This run uses the IHP SG13G2 PDK with a modified .lib file. The gates' delay, capacitance and power values were changed, so the results differ from those of the original IHP SG13G2. The other PDK files (.lef, .gds, wire RC) are unchanged.

==> src/rtl/decoder_scan.sv <==
// decoder_scan: registered N-to-2^N line decoder with 3-input enable gating and an auto-scan mode.
// Latency: every input affects the outputs one clock after the edge that samples it.
// Backpressure: none; free-running strobe generator, outputs update every cycle.
//
// Optional feature macro: DEC_BLANK_EN
//   defined   - each scan advance inserts one all-inactive BLANK cycle before the next line.
//   undefined - lines switch back-to-back with no gap.
//
// Ports:
//   i_clk      clock, rising edge
//   i_rst      asynchronous reset, active-high
//   i_e1_n     enable, active-low
//   i_e2_n     enable, active-low
//   i_e3       enable, active-high
//   i_mode     0 = DIRECT (decode i_addr), 1 = SCAN (auto-step)
//   i_addr     DIRECT select / SCAN load value
//   i_load     SCAN only: jump to i_addr
//   o_y_n      decoded lines, active level set by ACT_LOW, registered
//   o_cur_sel  index of the currently selected line, registered
//   o_wrap     one-cycle pulse when the scan steps from the last line to line 0
module decoder_scan #(
    parameter int SEL_W   = 3,
    parameter int DWELL   = 4,
    parameter int ACT_LOW = 1
) (
    input  logic                  i_clk,
    input  logic                  i_rst,
    input  logic                  i_e1_n,
    input  logic                  i_e2_n,
    input  logic                  i_e3,
    input  logic                  i_mode,
    input  logic [SEL_W-1:0]      i_addr,
    input  logic                  i_load,
    output logic [2**SEL_W-1:0]   o_y_n,
    output logic [SEL_W-1:0]      o_cur_sel,
    output logic                  o_wrap
);

    localparam int N  = 2**SEL_W;
    localparam int DW = (DWELL > 1) ? $clog2(DWELL) : 1;
    localparam logic [DW-1:0] DWELL_LAST = DW'(DWELL - 1);
    // All lines at their inactive level.
    localparam logic [N-1:0] Y_IDLE = {N{ACT_LOW != 0}};

    // ST_BLANK is only reachable when DEC_BLANK_EN is defined.
    typedef enum logic [1:0] {
        ST_OFF    = 2'd0,
        ST_DIRECT = 2'd1,
        ST_SCAN   = 2'd2,
        ST_BLANK  = 2'd3
    } state_t;

    state_t            r_state;
    logic [N-1:0]      r_y_n;
    logic [SEL_W-1:0]  r_cur_sel;
    logic [DW-1:0]     r_dwell;
    logic              r_wrap;

    logic              w_en;
    logic              w_last;
    logic              w_sel_max;
    logic [SEL_W-1:0]  w_sel_inc;
    logic [N-1:0]      w_line_cur;
    logic [N-1:0]      w_line_inc;
    logic [N-1:0]      w_line_addr;

    // One-hot line pattern for a select value, with the configured polarity.
    function automatic logic [N-1:0] f_line(input logic [SEL_W-1:0] sel);
        logic [N-1:0] v;
        v      = '0;
        v[sel] = 1'b1;
        return (ACT_LOW != 0) ? ~v : v;
    endfunction

    assign w_en        = ~i_e1_n & ~i_e2_n & i_e3;
    assign w_last      = (r_dwell == DWELL_LAST);
    assign w_sel_max   = &r_cur_sel;
    assign w_sel_inc   = r_cur_sel + SEL_W'(1);   // natural wrap modulo 2**SEL_W
    assign w_line_cur  = f_line(r_cur_sel);
    assign w_line_inc  = f_line(w_sel_inc);
    assign w_line_addr = f_line(i_addr);

    always_ff @(posedge i_clk or posedge i_rst) begin
        if (i_rst) begin
            r_state   <= ST_OFF;
            r_y_n     <= Y_IDLE;
            r_cur_sel <= '0;
            r_dwell   <= '0;
            r_wrap    <= 1'b0;
        end else if (!w_en) begin
            // Position and dwell hold so re-enabling resumes mid-line.
            r_state <= ST_OFF;
            r_y_n   <= Y_IDLE;
            r_wrap  <= 1'b0;
        end else if (!i_mode) begin
            r_state   <= ST_DIRECT;
            r_y_n     <= w_line_addr;
            r_cur_sel <= i_addr;
            r_dwell   <= '0;
            r_wrap    <= 1'b0;
        end else if (i_load) begin
            // Load wins over a coincident advance and never reports a wrap.
            r_state   <= ST_SCAN;
            r_y_n     <= w_line_addr;
            r_cur_sel <= i_addr;
            r_dwell   <= '0;
            r_wrap    <= 1'b0;
        end else if (r_state == ST_BLANK) begin
            // cur_sel already moved on entry to BLANK; just light it up.
            r_state <= ST_SCAN;
            r_y_n   <= w_line_cur;
            r_dwell <= '0;
            r_wrap  <= 1'b0;
        end else if (w_last) begin
`ifdef DEC_BLANK_EN
            r_state <= ST_BLANK;
            r_y_n   <= Y_IDLE;
`else
            r_state <= ST_SCAN;
            r_y_n   <= w_line_inc;
`endif
            r_cur_sel <= w_sel_inc;
            r_dwell   <= '0;
            r_wrap    <= w_sel_max;
        end else begin
            // Also the resume path from OFF/DIRECT: dwell keeps counting from where it held.
            r_state <= ST_SCAN;
            r_y_n   <= w_line_cur;
            r_dwell <= r_dwell + DW'(1);
            r_wrap  <= 1'b0;
        end
    end

`ifdef DEC_BLANK_EN
    logic [N-1:0] w_unused_inc;
    assign w_unused_inc = w_line_inc;
`endif

    assign o_y_n     = r_y_n;
    assign o_cur_sel = r_cur_sel;
    assign o_wrap    = r_wrap;

endmodule
==> config.mk <==
export PLATFORM = ihp-sg13g2
export DESIGN_NAME = decoder_scan
export DESIGN_NICKNAME = d
export VERILOG_FILES = /design/src/rtl/decoder_scan.sv
export SDC_FILE = /design/constraint.sdc
export NUM_CORES = 1
export LEC_CHECK = 0
export BUFFER_PORTS_ARGS = -buffer_cell sg13g2_buf_2
export CAP_MARGIN = 30
export CORE_AREA = 22 22 85 88
export DETAILED_ROUTE_END_ITERATION = 8
export DIE_AREA = 0 0 107 110
export LIB_FILES = /design/modified/sg13g2_stdcell_typ_1p20V_25C.lib
export PLACE_DENSITY = 0.62
export REMOVE_ABC_BUFFERS = 1
export SLEW_MARGIN = 10
export SYNTH_ARGS = -nofsm -noshare
export SYNTH_HDL_FRONTEND = slang
export SYNTH_SLANG_ARGS = --single-unit
==> constraint.sdc <==
create_clock -name i_clk -period 0.8 [get_ports i_clk]
set_input_delay 0 -clock i_clk [delete_from_list [all_inputs] [get_ports i_clk]]
set_output_delay 0 -clock i_clk [all_outputs]
set_load 0.01 [all_outputs]
==> ihp-sg13g2_excerpts/config.mk <==
# Excerpt of ihp-sg13g2/config.mk
# A value set with ?= is a default, which the design's own settings replace.
export DONT_USE_CELLS += \
sg13g2_lgcp_1 \
sg13g2_sighold \
sg13g2_slgcp_1 \
sg13g2_dfrbp_2
export MIN_ROUTING_LAYER    ?= Metal2
export MAX_ROUTING_LAYER    ?= Metal5
==> ihp-sg13g2_excerpts/tech.lef <==
# Excerpt of ihp-sg13g2/lef/sg13g2_tech.lef
LAYER Metal2
  TYPE ROUTING ;
  DIRECTION VERTICAL ;
  PITCH 0.48 ;
  WIDTH 0.20 ;
END Metal2
LAYER Metal3
  TYPE ROUTING ;
  DIRECTION HORIZONTAL ;
  PITCH 0.42 ;
  WIDTH 0.20 ;
END Metal3
LAYER Metal4
  TYPE ROUTING ;
  DIRECTION VERTICAL ;
  PITCH 0.48 ;
  WIDTH 0.20 ;
END Metal4
LAYER Metal5
  TYPE ROUTING ;
  DIRECTION HORIZONTAL ;
  PITCH 0.42 ;
  WIDTH 0.20 ;
END Metal5
# Excerpt of ihp-sg13g2/lef/sg13g2_stdcell.lef
SITE CoreSite
  CLASS CORE ;
  SIZE 0.48 BY 3.78 ;
END CoreSite
==> ihp-sg13g2_excerpts/setRC.tcl <==
# Excerpt of ihp-sg13g2/setRC.tcl
# Resistance in kohm and capacitance in pF, per um of wire. Final timing uses extracted values instead.
set_layer_rc -layer Metal2 -resistance 2.53519E-03 -capacitance 1.69121E-04
set_layer_rc -layer Metal3 -resistance 1.54329E-03 -capacitance 1.82832E-04
set_layer_rc -layer Metal4 -resistance 6.31424E-04 -capacitance 1.66454E-04
set_layer_rc -layer Metal5 -resistance 6.84051E-04 -capacitance 8.57431E-05
set_wire_rc -signal -resistance 2.07259E-03 -capacitance 1.73072E-04
set_wire_rc -clock -resistance 2.48603E-03 -capacitance 1.44812E-04
==> ihp-sg13g2_excerpts/modified/cells.lib <==
/* modified .lib: these are not the original PDK's values */
/* Excerpt of the modified library that the flow read. It holds, for a selection of cell families,
   the type with the most total area after synthesis of the first run. It also covers part of the
   worst setup path after layout of the first run. Some of that path's arcs have their delay table,
   with only the index points near the path's slews and loads. The other tables are samples, cut to
   their first index points. Everything else is left out. */
/* /design/modified/sg13g2_stdcell_typ_1p20V_25C.lib (modified) */
library (sg13g2_stdcell_typ_1p20V_25C) {
  delay_model : table_lookup;
  capacitive_load_unit (1,pf);
  leakage_power_unit : "1pW";
  time_unit : "1ns";
  voltage_unit : "1V";
  nom_voltage : 1.2;
  power_lut_template (POWER_7x7ds1) {
    variable_1 : input_transition_time;
    variable_2 : total_output_net_capacitance;
  }
  lu_table_template (TIMING_DELAY_7x7ds1) {
    variable_1 : input_net_transition;
    variable_2 : total_output_net_capacitance;
  }
  power_lut_template (passive_POWER_7x1ds1) {
    variable_1 : input_transition_time;
  }
  cell (sg13g2_a221oi_1) {
    area : 14.5152;
    cell_leakage_power : 208.37;
    pin (Y) {
      direction : "output";
      function : "!((A1*A2)+(B1*B2)+C1)";
      timing () {
        related_pin : "A1";
        timing_sense : negative_unate;
        timing_type : combinational;
        cell_rise (TIMING_DELAY_7x7ds1) {
          index_1 ("0.0186, 0.0966");
          index_2 ("0.001, 0.0234, 0.039");
          values ( \
            "0.0832962, 0.239733, 0.347038", \
            "0.105407, 0.263484, 0.371056" \
          );
        }
      }
    }
    pin (A1) {
      direction : "input";
      capacitance : 0.00287755;
    }
    pin (A2) {
      direction : "input";
      capacitance : 0.0029124;
    }
    pin (B1) {
      direction : "input";
      capacitance : 0.00283679;
    }
    pin (B2) {
      direction : "input";
      capacitance : 0.00292997;
    }
    pin (C1) {
      direction : "input";
      capacitance : 0.00277022;
    }
  }
  cell (sg13g2_and2_1) {
    area : 9.072;
    cell_leakage_power : 119.721;
    pin (X) {
      direction : "output";
      function : "(A*B)";
    }
    pin (A) {
      direction : "input";
      capacitance : 0.00312735;
    }
    pin (B) {
      direction : "input";
      capacitance : 0.00311943;
    }
  }
  cell (sg13g2_and3_2) {
    area : 12.7008;
    pin (X) {
      direction : "output";
      function : "(A*B*C)";
      timing () {
        related_pin : "C";
        timing_sense : positive_unate;
        timing_type : combinational;
        cell_rise (TIMING_DELAY_7x7ds1) {
          index_1 ("0.0966, 0.174");
          index_2 ("0.001, 0.0468");
          values ( \
            "0.162785, 0.256431", \
            "0.186812, 0.281763" \
          );
        }
      }
    }
    pin (A) {
      direction : "input";
      capacitance : 0.00314199;
    }
    pin (B) {
      direction : "input";
      capacitance : 0.00310447;
    }
    pin (C) {
      direction : "input";
      capacitance : 0.00310924;
    }
  }
  cell (sg13g2_buf_2) {
    area : 9.072;
    cell_leakage_power : 292.287;
    pin (X) {
      direction : "output";
      function : "A";
      timing () {
        related_pin : "A";
        timing_sense : positive_unate;
        timing_type : combinational;
        cell_rise (TIMING_DELAY_7x7ds1) {
          index_1 ("0.0186, 0.0966");
          index_2 ("0.001, 0.0468");
          values ( \
            "0.0420512, 0.0946515", \
            "0.0701313, 0.123542" \
          );
        }
      }
    }
    pin (A) {
      direction : "input";
      capacitance : 0.00332646;
    }
  }
  cell (sg13g2_dfrbpq_1) {
    area : 48.9888;
    cell_leakage_power : 428.833;
    pin (Q) {
      direction : "output";
      function : "IQ";
    }
    pin (CLK) {
      direction : "input";
      capacitance : 0.00243732;
      internal_power () {
        rise_power (passive_POWER_7x1ds1) {
          index_1 ("0.0186, 0.0966, 0.174");
          values ( \
            "0.00740136, 0.00714254, 0.00716022" \
          );
        }
      }
    }
    pin (D) {
      direction : "input";
      capacitance : 0.00124927;
    }
    pin (RESET_B) {
      direction : "input";
      capacitance : 0.00447626;
    }
    ff (IQ,IQN) {
      clear : "RESET_B'";
      clocked_on : "CLK";
      next_state : "D";
    }
  }
  cell (sg13g2_dfrbpq_2) {
    area : 50.8032;
    pin (Q) {
      direction : "output";
      function : "IQ";
      timing () {
        related_pin : "CLK";
        timing_sense : non_unate;
        timing_type : rising_edge;
        cell_rise (TIMING_DELAY_7x7ds1) {
          index_1 ("0.0186, 0.0966");
          index_2 ("0.001, 0.0468");
          values ( \
            "0.147382, 0.210536", \
            "0.180425, 0.243571" \
          );
        }
      }
    }
    pin (CLK) {
      direction : "input";
      capacitance : 0.00244557;
    }
    pin (D) {
      direction : "input";
      capacitance : 0.00125249;
    }
    pin (RESET_B) {
      direction : "input";
      capacitance : 0.00451503;
    }
    ff (IQ,IQN) {
      clear : "RESET_B'";
      clocked_on : "CLK";
      next_state : "D";
    }
  }
  cell (sg13g2_inv_1) {
    area : 5.4432;
    cell_leakage_power : 45.9923;
    pin (Y) {
      direction : "output";
      function : "!(A)";
      timing () {
        related_pin : "A";
        timing_sense : negative_unate;
        timing_type : combinational;
        cell_rise (TIMING_DELAY_7x7ds1) {
          index_1 ("0.0186, 0.0966");
          index_2 ("0.001, 0.0234, 0.039");
          values ( \
            "0.01748, 0.0721624, 0.108916", \
            "0.0338584, 0.108272, 0.146491" \
          );
        }
      }
    }
    pin (A) {
      direction : "input";
      capacitance : 0.00326889;
    }
  }
  cell (sg13g2_mux2_1) {
    area : 18.144;
    cell_leakage_power : 335.021;
    pin (X) {
      direction : "output";
      function : "(!S*A0)+(S*A1)";
      timing () {
        related_pin : "A0";
        timing_sense : positive_unate;
        timing_type : combinational;
        cell_rise (TIMING_DELAY_7x7ds1) {
          index_1 ("0.0186, 0.0966");
          index_2 ("0.001, 0.0234");
          values ( \
            "0.074652, 0.141382", \
            "0.108209, 0.175254" \
          );
        }
      }
      internal_power () {
        related_pin : "S";
        rise_power (POWER_7x7ds1) {
          index_1 ("0.0186, 0.0966");
          index_2 ("0.001, 0.0234");
          values ( \
            "0.00635374, 0.00662016", \
            "0.0062898, 0.00654271" \
          );
        }
      }
    }
    pin (A0) {
      direction : "input";
      capacitance : 0.00269713;
    }
    pin (A1) {
      direction : "input";
      capacitance : 0.00279807;
    }
    pin (S) {
      direction : "input";
      capacitance : 0.0048988;
    }
  }
  cell (sg13g2_nand2_1) {
    area : 7.2576;
    cell_leakage_power : 60.9342;
    pin (Y) {
      direction : "output";
      function : "!(A*B)";
    }
    pin (A) {
      direction : "input";
      capacitance : 0.00328996;
    }
    pin (B) {
      direction : "input";
      capacitance : 0.00339506;
    }
  }
  cell (sg13g2_nand2_2) {
    area : 10.8864;
    pin (Y) {
      direction : "output";
      function : "!(A*B)";
      timing () {
        related_pin : "B";
        timing_sense : negative_unate;
        timing_type : combinational;
        cell_fall (TIMING_DELAY_7x7ds1) {
          index_1 ("0.0186, 0.0966");
          index_2 ("0.001, 0.0468, 0.078");
          values ( \
            "0.0405832, 0.161154, 0.241609", \
            "0.0694002, 0.205885, 0.287207" \
          );
        }
      }
    }
    pin (A) {
      direction : "input";
      capacitance : 0.00637445;
    }
    pin (B) {
      direction : "input";
      capacitance : 0.00651297;
    }
  }
  cell (sg13g2_nor4_2) {
    area : 21.7728;
    cell_leakage_power : 235.451;
    pin (Y) {
      direction : "output";
      function : "!(A+B+C+D)";
      timing () {
        related_pin : "B";
        timing_sense : negative_unate;
        timing_type : combinational;
        cell_rise (TIMING_DELAY_7x7ds1) {
          index_1 ("0.0186, 0.0966");
          index_2 ("0.001, 0.0468");
          values ( \
            "0.117042, 0.41933", \
            "0.144949, 0.448699" \
          );
        }
      }
    }
    pin (A) {
      direction : "input";
      capacitance : 0.00662271;
    }
    pin (B) {
      direction : "input";
      capacitance : 0.00657473;
    }
    pin (C) {
      direction : "input";
      capacitance : 0.00652287;
    }
    pin (D) {
      direction : "input";
      capacitance : 0.00636407;
    }
  }
  cell (sg13g2_o21ai_1) {
    area : 9.072;
    cell_leakage_power : 115.242;
    pin (Y) {
      direction : "output";
      function : "!((A1+A2)*B1)";
      timing () {
        related_pin : "A1";
        timing_sense : negative_unate;
        timing_type : combinational;
        cell_rise (TIMING_DELAY_7x7ds1) {
          index_1 ("0.0186, 0.0966");
          index_2 ("0.001, 0.0234, 0.039");
          values ( \
            "0.0588205, 0.196792, 0.291266", \
            "0.0839065, 0.225308, 0.320031" \
          );
        }
      }
      internal_power () {
        related_pin : "B1";
        rise_power (POWER_7x7ds1) {
          index_1 ("0.0186, 0.0966");
          index_2 ("0.001, 0.0234");
          values ( \
            "0.00150174, 0.00195714", \
            "0.00136574, 0.00174785" \
          );
        }
      }
    }
    pin (A1) {
      direction : "input";
      capacitance : 0.0032704;
    }
    pin (A2) {
      direction : "input";
      capacitance : 0.00324038;
    }
    pin (B1) {
      direction : "input";
      capacitance : 0.00311334;
    }
  }
  cell (sg13g2_or2_1) {
    area : 9.072;
    cell_leakage_power : 153.959;
    pin (X) {
      direction : "output";
      function : "(A+B)";
      timing () {
        related_pin : "A";
        timing_sense : positive_unate;
        timing_type : combinational;
        cell_rise (TIMING_DELAY_7x7ds1) {
          index_1 ("0.0186, 0.0966, 0.174");
          index_2 ("0.001, 0.0234");
          values ( \
            "0.0450934, 0.0978728", \
            "0.0748243, 0.128022", \
            "0.0939976, 0.147891" \
          );
        }
      }
    }
    pin (A) {
      direction : "input";
      capacitance : 0.00259219;
    }
    pin (B) {
      direction : "input";
      capacitance : 0.00241198;
    }
  }
}
Results with the modified .lib:
; The excerpt's cells in the synthesized netlist of the first run
[synth_cells_by_type]
columns = cell, count, area_um2
row1 = dfrbpq_1, 16, 783.8
row2 = o21ai_1, 13, 117.9
row3 = mux2_1, 5, 90.7
row4 = nand2_1, 10, 72.6
row5 = nor4_2, 3, 65.3
row6 = inv_1, 11, 59.9
row7 = nand2_2, 2, 21.8
row8 = and2_1, 2, 18.1
row9 = or2_1, 2, 18.1
row10 = a221oi_1, 1, 14.5
row11 = and3_2, 1, 12.7
row12 = buf_2, 1, 9.1
row13 = types not in the excerpt (14), 33, 324.7
row14 = total, 100, 1609.3

; Worst setup path after layout of the first run, arc by arc
; Loads are pin plus wire capacitance. Wire resistance can move a delay away from a plain table lookup.
[layout_launch]
path_type = register to register
launch_clock_arrival_ns = 0.1332
[layout_path_arcs]
columns = cell, arc, edge_in_out, wire_delay_in_ns, in_slew_ns, fanout, load_cap_pF, arc_delay_ns
row1 = dfrbpq_2, CLK to Q, rise to rise, 0.0000, 0.0352, 2, 0.0117, 0.1692
row2 = nand2_2, B to Y, rise to fall, 0.0001, 0.0332, 3, 0.0181, 0.0920
row3 = nor4_2, B to Y, fall to rise, 0.0001, 0.0788, 2, 0.0094, 0.1940
row4 = and3_2, C to X, rise to rise, 0.0001, 0.1574, 2, 0.0103, 0.2008
row5 = nor4_2, C to Y, rise to fall, 0.0001, 0.0502, 1, 0.0018, 0.0443
[layout_path_end]
arrival_ns = 0.8340
t_required_ns = 0.8232
setup_slack_ns = -0.0108

Results with the modified .lib:
==> results.md, run 1 <==
- Clock Tree Buf Depth: 2
- Most used flip-flop cell after synthesis: dfrbpq_1
- Sequential share of power: 0.597
- Failing checks: negative setup slack
- Largest net degree at the start of global routing: 9
- Filler cell count: ~260
- Hold WS: 22.75 ps
- WP buf/inv: 0
- Max rail drop VDD: 3811 µV
- Required @ worst endpoint: roughly 820 ps
- Final setup viols: 1
- Placed cell count: roughly 140
- Simple-gate share of the synthesized area: 0.3168
- Antenna Cells: 0
- Initial antenna violation count: 0
- Synthesized cell area: between 1500 and 2000 µm²
- Most common cell in the netlist: dfrbpq_1
- Hold Fails Final Rpt: 0
- Port Buffers: 21
- R2r endpoint: o_cur_sel[2]$_DFFE_PP0P_
- Reg-to-Reg Start: r_dwell[1]$_DFFE_PP0P_
- Total clock sinks: 16
- Crit-path slowest cell: and3_2
- Pins Over Slew Limit: 0
- Die width: roughly 110 µm
- Maximum Capacitance Violations: 0
- Starting Density: 0.3983
- Fin cells: 150
- Die H: ~110 µm
- Cell breakdown of the critical path: nand2_2, nor4_2, and3_2, nor4_2
- Metal4 WL: around 65 µm
- Die area: 11770 µm²
- Worst Path Max Fanout: 3
- Switch share: 0.2677
- Int Pwr: 0.9742 mW
- Worst Tran Pin Value: about 220 ps
- Synth top area share: 0.4870
- GRT Total Usage: 0.04043
- Area delta synth->final: 28.41%
- Largest family of logic cells by synthesized area: simple AND/OR/NAND/NOR gates
- DRC errors left: 0
- Rows: 17
- Number of global-route vias before repair: 860
- Post-layout util: 0.5115
- Initial DRC count: 40
- Max-fanout violation count: 0
- Crit. End Element: flip-flop
- Top Metal Used: Metal4
- Iteration count of the initial detailed-routing pass: 3
- Final WS setup: -10.79 ps
- RD Place Congestion: slightly below 0.5
- Clock Power Share: 0.190
- Hold path start: i_mode
- Post-synthesis compound-gate area fraction: 0.09693
- YS warnings: 1
- Vias/cell: around 5.4
- Most used cell, CP: nor4_2
- Num ports: 22
- Switching power: roughly 0.36 mW
- CP max stage delay: roughly 200 ps
- Root buf cell: buf_2
- FMAX: around 1.2 GHz
- Wl on Metal2: approximately 1.9 mm
- Register area share after synthesis: 0.4870
- First-pass GRT wire length: 5.076 mm
- Min Tclk post-route: 810.8 ps
- Top cells by area, synth: dfrbpq_1 (49%), o21ai_1 (7.3%), mux2_1 (5.6%)
- R2R Setup Slk: -10 ps
- Worst Hold Depth: 2
- CTS tree: built
- Share of cells above drive strength 1: 0.3267
- Comb pwr share: 0.213
- Antenna-violating nets left: 0
- Overflow after GRT: 0
- Reg2reg path depth: 4
- CP Class: flip-flop to flip-flop
- Clock-pin slew on the worst setup and hold paths: about 40 ps
- Detail Route Metal3 WL: ~1.3 mm
- Pleak: ~120 nW
- Vias: around 810
- Status: finished, violations left
- Total wire length: about 3.2 mm
- Synthesis-stage register bit count: 16
- Register area: roughly 790 µm²
- Mapped Cells: 100
- RSZ-0062 raised after global routing: yes
- Setup TNS: -10.79 ps
- Slew margin rel.: 0.9122
- Hold Path Class: primary input to flip-flop
- Cell taking the most area after synthesis: dfrbpq_1
- Placed wire-length estimate: 2.507 mm
- H-tree Lvls: 2
- N_taps: 0
- Pwr dens: ~640 nW/µm²
- Final period utilization: 1.013
- Final nets: 162
- Most instantiated cells after synthesis: dfrbpq_1 (16), o21ai_1 (13), inv_1 (11), nand2_1 (10), nand3_1 (7)
- CP Data Arrival Time: 830 ps
- Max Clock Skew: between 4 and 5 ps
- Wire per inst: about 22 µm
- Area of the multi-input gates: 778.4 µm²
- Distinct cell type count after synthesis: 26
- TritonCTS buffer count: 5
- Avg Cell Area, Syn: ~16 µm²
- Worst Hold End: r_state[1]$_DFF_PP0_
- Core ar.: about 4000 µm²
- CP delay by family, top: simple AND/OR/NAND/NOR gates
- Clk Latency, worst-skew pair: about 130 ps
- XOR/XNOR share of the synthesized area: 0
- Post-synthesis mux area share: 0.05637
- Setup crit start kind: flip-flop
[final cells by class]
class | count | area share
clock buffers | 5 | 0.02195
flip-flops and latches | 16 | 0.3828
multi-input cells | 72 | 0.3766
repair buffers | 46 | 0.1896
inverters | 11 | 0.02897
[cells in the final DEF, fill, tap and decap left out, types with 3 or more instances in the layout]
cell type,n
inv_1,11
buf_1,21
dfrbpq_1,12
buf_2,28
mux2_1,5
nand2b_1,3
o21ai_1,13
nor4_2,3
nor2_2,3
nand3_1,7
dfrbpq_2,4
nand2_1,9
nor2_1,4
nand2_2,3
[how the worst max path moves through the flow]
stage,from,to,slack [ps],cells after the start
after floorplan,r_dwell[0]$_DFFE_PP0P_,o_y_n[1]$_DFF_PP1_,-30,4
after global placement,r_state[1]$_DFF_PP0_,o_y_n[1]$_DFF_PP1_,20,5
after detailed placement,r_state[1]$_DFF_PP0_,o_cur_sel[2]$_DFFE_PP0P_,-5,4
after CTS,r_state[0]$_DFF_PP0_,o_cur_sel[2]$_DFFE_PP0P_,1,4
after global routing,r_dwell[1]$_DFFE_PP0P_,o_y_n[2]$_DFF_PP1_,-50,5
final,r_dwell[1]$_DFFE_PP0P_,o_cur_sel[2]$_DFFE_PP0P_,-10,4
[power groups by stage]
stage / sequential, mW / combinational, mW / clock (mW)
floorplan: 0.818 / 0.130 / 0
global placement: 0.795 / 0.264 / 0
detailed placement: 0.797 / 0.266 / 0
CTS: 0.790 / 0.270 / 0.258
global route: 0.798 / 0.321 / 0.289
finish: 0.794 / 0.284 / 0.253
[cell families (layout without fill, tap and decap cells)]
logic type / count (synthesis) / in the layout
multiplexers: 5 / 5
buffers and inverters: 12 / 62
AND/OR/NAND/NOR: 51 / 51
AO/OA/AOI/OAI: 16 / 16
flip-flops: 16 / 16
[repair_timing]
item,4_1_cts,5_1_grt
gates resized for setup,0,9
hold buffers,1,0
endpoints found under the setup margin,3,10
pin swaps,3,9
setup buffers,2,3
hold endpoints to repair,1,0
[through the flow]
stage	area [µm²]	power [mW]	worst slack [ps]
2_1_floorplan	1600	0.9474	-32.28
3_3_place_gp	1934	1.059	19.75
3_5_place_dp	1934	1.063	-5.465
4_1_cts	2010	1.319	1.228
5_1_grt	2067	1.408	-48.34
6_report	2067	1.331	-10.79
[registers in the layout, summed over array words and instances, names as in the netlist]
signal,flops
o_wrap,1
r_dwell,2
o_y_n,8
o_cur_sel,3
r_state,2
[metal layers]
layer / GRT usage / vias to the layer above
Metal2: 0.1013 / 344
Metal3: 0.06433 / 12
Metal1: - / 455
Metal5: 0 / -
Metal4: 0 / 0
(Power assumes the default switching activity.)
==> run 2, diff against run 1 <==
--- a/config.mk
+++ b/config.mk
@@ -5,13 +5,14 @@
 export SDC_FILE = /design/constraint.sdc
 export NUM_CORES = 1
 export LEC_CHECK = 0
+export ABC_AREA = 1
 export BUFFER_PORTS_ARGS = -buffer_cell sg13g2_buf_2
 export CAP_MARGIN = 30
 export CORE_AREA = 22 22 85 88
 export DETAILED_ROUTE_END_ITERATION = 8
 export DIE_AREA = 0 0 107 110
 export LIB_FILES = /design/modified/sg13g2_stdcell_typ_1p20V_25C.lib
-export PLACE_DENSITY = 0.62
+export PLACE_DENSITY = 0.65
 export REMOVE_ABC_BUFFERS = 1
 export SLEW_MARGIN = 10
 export SYNTH_ARGS = -nofsm -noshare
Results with the modified .lib:
==> run 2 against run 1 <==
  * The run now ends clean
  * Setup slack gained 54 ps
  * Wire length increased by 2.0%
  * Critical path depth rose by 5
  * Clock power increased by 4%
  * Cell area grew 2.9%
  * Flip-flop and latch count stayed put
  * Count of clock-buffer cells in the layout did not move
  * Synthesized cell count is 32% higher
  * Sequential share of layout area shrank 1.2 points
  * Core utilization up 1.5 points
  * Critical path type is now primary input to flip-flop
  * Largest power group unchanged
  * Highest routed layer is now Metal5
==> results.md, run 2 <==
- Max-fanout violation count: 0 (unchanged)
- YS warnings: 1 (unchanged)
- Port Buffers: 21 (unchanged)
- N_taps: 0 (unchanged)
- H-tree Lvls: 2 (unchanged)
- Initial antenna violation count: 0 (unchanged)
- Largest net degree at the start of global routing: 9 (unchanged)
- Reg2reg path depth: 5 (+1)
- Switching power: 0.5115 mW (+44%)
- Int Pwr: 1.046 mW (+7.4%)
- Pleak: 113.6 nW (-2.5%)
- Clock Power Share: 0.168 (-0.022)
- Final Power: 1.557 mW (+17%)
- Setup TNS: 0 ps (+10.79 ps)
- Detail Route Metal3 WL: 1.369 mm (+5.6%)
- Placed cell count: 170 (+22%)
- Wl on Metal2: 1.850 mm (-1.9%)
- Slew margin rel.: 0.9351 (+0.02289)
- Placed cell area: 2025 µm² (+4.7%)
- Number of global-route vias before repair: 939 (+9.2%)
- Total clock sinks: 16 (unchanged)
- Final Cell Area: 2126 µm² (+2.9%)
- Die width: 107 µm (unchanged)
- Top cells by area, synth: dfrbpq_1 (46%), a21oi_1 (15%), inv_1 (10%)
- Hold Fails Final Rpt: 0 (unchanged)
- Clock-pin slew on the worst setup and hold paths: 30 ps (about the same)
- Most common cell after layout, fill and taps aside: inv_1
- Rows: 17 (unchanged)
- Metal4 WL: 90 µm (+38%)
- Worst Tran Pin Value: 162.8 ps (-57.39 ps)
- Crit-path slowest cell: dlygate4sd3_1
- Worst slack, placed: -6.746 ps (-1.281 ps)
- Area delta synth->final: 24.28%
- Most used cell, CP: inv_1
- Hold WS: 51.41 ps (+28.67 ps)
- Pwr dens: 732.4 nW/µm² (+14%)
- Filler cell count: 258 (-0.39%)
- Most frequent cells in the layout: inv_1 (33), a21oi_1 (28), buf_2 (28)
- Vias: 923 (+14%)
- Wire per inst: 18.72 µm (-14%)
- RD Place Congestion: 0.4927 (-0.75%)
- Register area share after synthesis: 0.4582 (-0.02888)
- Distinct cell type count after synthesis: 21 (-19%)
- Min Tclk post-route: 757.1 ps (-53.73 ps)
- Most instantiated cells after synthesis: inv_1 (33), a21oi_1 (29), dfrbpq_1 (16), nor2_1 (12), nand2_1 (10)
- Setup crit start kind: primary input
- Max Clock Skew: 8.256 ps (+4.232 ps)
- CP Class: primary input to flip-flop
- Comb pwr share: 0.288 (+0.075)
- Iteration count of the initial detailed-routing pass: 4 (+1)
- Share of cells above drive strength 1: 0.2599 (-0.06678)
- Post-layout util: 0.5263 (+0.01482)
- Synthesized cell area: 1711 µm² (+6.3%)
- FMAX: 1.321 GHz (+7.1%)
- Cell breakdown of the critical path: dlygate4sd3_1, buf_2, inv_1, nor2_2, inv_1, nor2_2, inv_1, a21oi_1, a21oi_1
- Total wire length: 3.313 mm (+2.0%)
- Synth top area share: 0.4582 (-0.02888)
- Die H: 110 µm (unchanged)
- CP max stage delay: 260 ps (+60 ps)
- Vias/cell: 5.215 (-3.6%)
- Required @ worst endpoint: 830 ps (about the same)
- Most common cell in the netlist: inv_1
- Final WS setup: 42.94 ps (+53.73 ps)
- Antenna-violating nets left: 0 (unchanged)
- Avg Cell Area, Syn: 12.96 µm² (-19%)
- Starting Density: 0.4234 (+0.02515)
- TritonCTS buffer count: 5 (unchanged)
- Initial DRC count: 150 (+280%)
- Hold Path Class: primary input to async pin
- Switch share: 0.3284 (+0.06066)
- Die area: 11770 µm² (unchanged)
- Mapped Cells: 132 (+32%)
- Root buf cell: buf_2
- Core ar.: 4041 µm² (unchanged)
- CP Data Arrival Time: 790 ps (-40 ps)
- Synthesis-stage register bit count: 16 (unchanged)
- Clock Tree Buf Depth: 2 (unchanged)
- Final setup viols: 0 (-1)
- GRT Total Usage: 0.04241 (+0.001977)
- DRC errors left: 0 (unchanged)
- Sequential share of power: 0.543 (-0.054)
- Worst Path Max Fanout: 4 (+1)
- Status: complete, no violations
- Most used flip-flop cell after synthesis: dfrbpq_1
- Maximum Capacitance Violations: 0 (unchanged)
- Pins Over Slew Limit: 0 (unchanged)
- Placed wire-length estimate: 2.687 mm (+7.2%)
- Overflow after GRT: 0 (unchanged)
- Antenna Cells: 0 (unchanged)
- Num ports: 22 (unchanged)
- CTS tree: built
- Fin cells: 177 (+18%)
- Max reg flops: 8 (unchanged)
- First-pass GRT wire length: 5.292 mm (+4.3%)
- Cell taking the most area after synthesis: dfrbpq_1
- Clk Latency, worst-skew pair: 140 ps (about the same)
- Crit. End Element: flip-flop
- Final nets: 189 (+17%)
- Max rail drop VDD: 6420 µV (+68%)
- Final period utilization: 0.9463 (-0.06716)
## run 2: final timing paths
path / start / end / slack, ps
min reg2reg: r_dwell[1]$_DFFE_PP0P_ / r_dwell[1]$_DFFE_PP0P_ / 260
max in group asynchronous: i_rst / o_cur_sel[2]$_DFFE_PP0P_ / 560
min: i_rst / o_y_n[2]$_DFF_PP1_ / 50
min in group i_clk: i_addr[1] / o_cur_sel[1]$_DFFE_PP0P_ / 70
max reg2reg: r_dwell[0]$_DFFE_PP0P_ / o_y_n[7]$_DFF_PP1_ / 50
max: i_mode / o_cur_sel[2]$_DFFE_PP0P_ / 40
## run 2: timing repair
action	4_1_cts	5_1_grt
setup buffers	0	1
hold endpoints to repair	1	0
pin swaps	0	2
hold buffers	1	0
endpoints found under the setup margin	1	12
gates resized for setup	1	9
## run 2: cells by family (layout without fill, tap and decap cells)
family | after synthesis | count (layout) | synth area share
DFF | 16 | 16 | 0.4582
AOI/OAI and AO/OA | 38 | 38 | 0.2099
and+or+nand+nor | 40 | 40 | 0.1983
xor gates and xnor gates | 1 | 1 | 0.008485
buffers and inverters | 37 | 82 | 0.1251
## run 2: final cells by class
class,count,area [µm²],area share
Multi-Input combinational cell,79,740.3,0.3481
Inverter,36,205.0,0.09642
Sequential cell,16,787.5,0.3703
Timing Repair Buffer,41,348.4,0.1638
Clock buffer,5,45.36,0.02133
## run 2: layer usage
metal / vias up / GRT usage / share of wire
Metal4: 2 / 0 / 0.027
Metal5: - / 0 / 0.00091
Metal1: 520 / - / -
Metal2: 380 / 0.1099 / 0.56
Metal3: 21 / 0.06465 / 0.41
## run 2: power by group through the flow
stage | clock [mW] | sequential, mW | combinational [mW]
final | 0.262 | 0.846 | 0.449
after global routing | 0.309 | 0.853 | 0.515
after CTS | 0.271 | 0.837 | 0.428
after detailed placement | 0 | 0.844 | 0.418
after global placement | 0 | 0.842 | 0.409
after floorplan | 0 | 0.859 | 0.228
## run 2: critical path: cells and delay by family
kind	cells	cell delay, ps
buffers and inverters	5	490
AOI/OAI and AO/OA	2	90
and+or+nand+nor	2	210
==> run 3, diff against run 2 <==
--- a/config.mk
+++ b/config.mk
@@ -8,11 +8,13 @@
 export ABC_AREA = 1
 export BUFFER_PORTS_ARGS = -buffer_cell sg13g2_buf_2
 export CAP_MARGIN = 30
-export CORE_AREA = 22 22 85 88
+export CELL_PAD_IN_SITES_DETAIL_PLACEMENT = 1
+export CELL_PAD_IN_SITES_GLOBAL_PLACEMENT = 2
+export CORE_MARGIN = 22
+export CORE_UTILIZATION = 29
 export DETAILED_ROUTE_END_ITERATION = 8
-export DIE_AREA = 0 0 107 110
 export LIB_FILES = /design/modified/sg13g2_stdcell_typ_1p20V_25C.lib
-export PLACE_DENSITY = 0.65
+export PLACE_DENSITY = 0.71
 export REMOVE_ABC_BUFFERS = 1
 export SLEW_MARGIN = 10
 export SYNTH_ARGS = -nofsm -noshare
Results with the modified .lib:
==> run 3 against run 2 <==
  * Maximum frequency shrank 0.98%
  * Largest power group unchanged
  * Clock skew shrank 6.8 ps
  * Hold slack got worse by 18 ps
==> results.md, run 3 (synthesis results as in run 2) <==
- Status: complete, no violations
- Port Buffers: 21 (unchanged)
- Wl on Metal2: 2.158 mm (+17%)
- Pleak: 189.5 nW (+67%)
- N_taps: 0 (unchanged)
- Slew margin rel.: 0.9251 (-0.009954)
- Wire per inst: 21.36 µm (+14%)
- Hold Path Class: primary input to flip-flop
- Required @ worst endpoint: 840 ps (about the same)
- Crit. End Element: flip-flop
- Hold Fails Final Rpt: 0 (unchanged)
- RSZ-0062 raised after global routing: yes
- Initial antenna violation count: 0 (unchanged)
- Pwr dens: 767.2 nW/µm² (+4.8%)
- Register area: 785.6 µm² (-0.23%)
- Max rail drop VDD: 3899 µV (-39%)
- Final nets: 190 (+0.53%)
- Area of the multi-input gates: 736.6 µm² (-0.49%)
- Pins Over Slew Limit: 0 (unchanged)
- Min Tclk post-route: 764.6 ps (+7.526 ps)
- Maximum Capacitance Violations: 0 (unchanged)
- Setup crit start kind: flip-flop
- Area delta synth->final: 25.87%
- CTS tree: built
- Worst Tran Pin Value: 187.7 ps (+24.96 ps)
- Filler cell count: 445 (+72%)
- Reg2reg path depth: 6 (+1)
- Largest net degree at the start of global routing: 9 (unchanged)
- Most frequent cells in the layout: inv_1 (33), a21oi_1 (28), buf_2 (22)
- Max reg flops: 8 (unchanged)
- Clk Latency, worst-skew pair: 140 ps (about the same)
- Routing usage on Metal2: 0.1066 (-0.003317)
- Post-layout util: 0.3733 (-0.1530)
- Hold path start: i_mode
- Detail Route Metal3 WL: 1.625 mm (+19%)
- Worst Hold End: r_state[1]$_DFF_PP0_
- Final period utilization: 0.9557 (+0.009408)
- Antenna Cells: 0 (unchanged)
- Final setup viols: 0 (unchanged)
- Initial DRC count: 37 (-75%)
- Vias: 924 (+0.11%)
- Die area: 14600 µm² (+24%)
- Total clock sinks: 16 (unchanged)
- TritonCTS buffer count: 5 (unchanged)
- First-pass GRT wire length: 6.156 mm (+16%)
- Busiest grt layer: Metal2
- R2R Setup Slk: 40 ps (about the same)
- Root buf cell: buf_4
- Clock-pin slew on the worst setup and hold paths: 20 ps (about the same)
- Max Clock Skew: 1.441 ps (-6.816 ps)
- Die width: 120.8 µm (+13%)
- Vias/cell: 5.191 (-0.45%)
- Setup TNS: 0 ps (unchanged)
- Routing usage on Metal3: 0.06080 (-0.003854)
- Grt Metal4 use: 0 (unchanged)
- CP Class: flip-flop to flip-flop
- Worst Hold Depth: 3
- FMAX: 1.308 GHz (-0.98%)
- Final Power: 1.652 mW (+6.1%)
- Most common cell after layout, fill and taps aside: inv_1
- Rows: 20 (+3)
- Worst slack, placed: -20.84 ps (-14.09 ps)
- Reg-to-Reg Start: o_cur_sel[0]$_DFFE_PP0P_
- H-tree Lvls: 2 (unchanged)
- Worst Path Max Fanout: 6 (+2)
- R2r endpoint: o_y_n[1]$_DFF_PP1_
- RD Place Congestion: 0.4710 (-4.4%)
- Placed wire-length estimate: 3.216 mm (+20%)
- Antenna-violating nets left: 0 (unchanged)
- Clock Tree Buf Depth: 2 (unchanged)
- Share of cells above drive strength 1: 0.2416 (-0.01831)
- # Post-CTS Setup Buffers: 0 (unchanged)
- GRT Total Usage: 0.04034 (-0.002072)
- Critical Path Start: o_cur_sel[0]$_DFFE_PP0P_
- Max-fanout violation count: 0 (unchanged)
- Metal4 WL: 18 µm (-80%)
- Placed cell count: 172 (+1.2%)
- Fin cells: 178 (+0.56%)
- Overflow after GRT: 0 (unchanged)
- Number of global-route vias before repair: 1057 (+13%)
- Die H: 120.8 µm (+9.8%)
- DRC errors left: 0 (unchanged)
- Final WS setup: 35.41 ps (-7.526 ps)
- Total wire length: 3.802 mm (+15%)
- Starting Density: 0.2965 (-0.1269)
- CP Data Arrival Time: 800 ps (about the same)
- Num ports: 22 (unchanged)
- Core ar.: 5770 µm² (+43%)
- Iteration count of the initial detailed-routing pass: 4 (unchanged)
==> run 3: cell types whose count changed in the layout (fill, tap and decap cells not counted), sizes merged <==
cell / delta
buf: +1
==> run 3: through the flow <==
| stage | area (µm²) | hold slack, ps |
|---|---|---|
| after floorplan | 1702 | 53.29 |
| after global placement | 2039 | 127.6 |
| after detailed placement | 2039 | 133.5 |
| after CTS | 2136 | 28.95 |
| after global routing | 2154 | 36.20 |
| final | 2154 | 33.10 |
==> run 3: worst max-delay path by stage <==
stage                                    end  cells after the start
floorplan           o_cur_sel[0]$_DFFE_PP0P_                      5
global placement          o_y_n[3]$_DFF_PP1_                      6
detailed placement        o_y_n[3]$_DFF_PP1_                      6
CTS                       o_y_n[0]$_DFF_PP1_                      5
global route              o_y_n[1]$_DFF_PP1_                      6
finish                    o_y_n[1]$_DFF_PP1_                      6
==> run 3: routing by layer <==
layer   vias to the layer above  share of wire
Metal5                        -              0
Metal4                        0         0.0047
Metal3                        2           0.43
Metal2                      395           0.57
Metal1                      527              -
==> run 3: timing repair <==
action / 4_1_cts / 5_1_grt
resized for setup: 2 / 5
hold endpoints to repair: 1 / 0
hold buffers: 1 / 0
pin swaps: 1 / 2
setup endpoints to repair: 2 / 11
==> run 3: final cells by class <==
| type | instances | share of cell area |
|---|---|---|
| multi-input combinational | 79 | 0.3420 |
| sequential | 16 | 0.3648 |
| timing repair buffer | 42 | 0.1643 |
| inverter | 36 | 0.09520 |
| clock buffer | 5 | 0.03370 |
==> run 3: report_power, final <==
group | total, mW | internal (mW) | switching (mW)
clock network | 0.352 | 0.181 | 0.172
registers | 0.846 | 0.797 | 0.0491
logic | 0.454 | 0.151 | 0.303
total | 1.65 | 1.13 | 0.524
==> run 3: worst max-delay path, stage by stage, from the launching register on <==
cell and delay (ps):
dfrbpq_1 170, buf_1 100, nor3_1 200, inv_1 50, a21oi_1 60, a21oi_1 50, inv_1 30
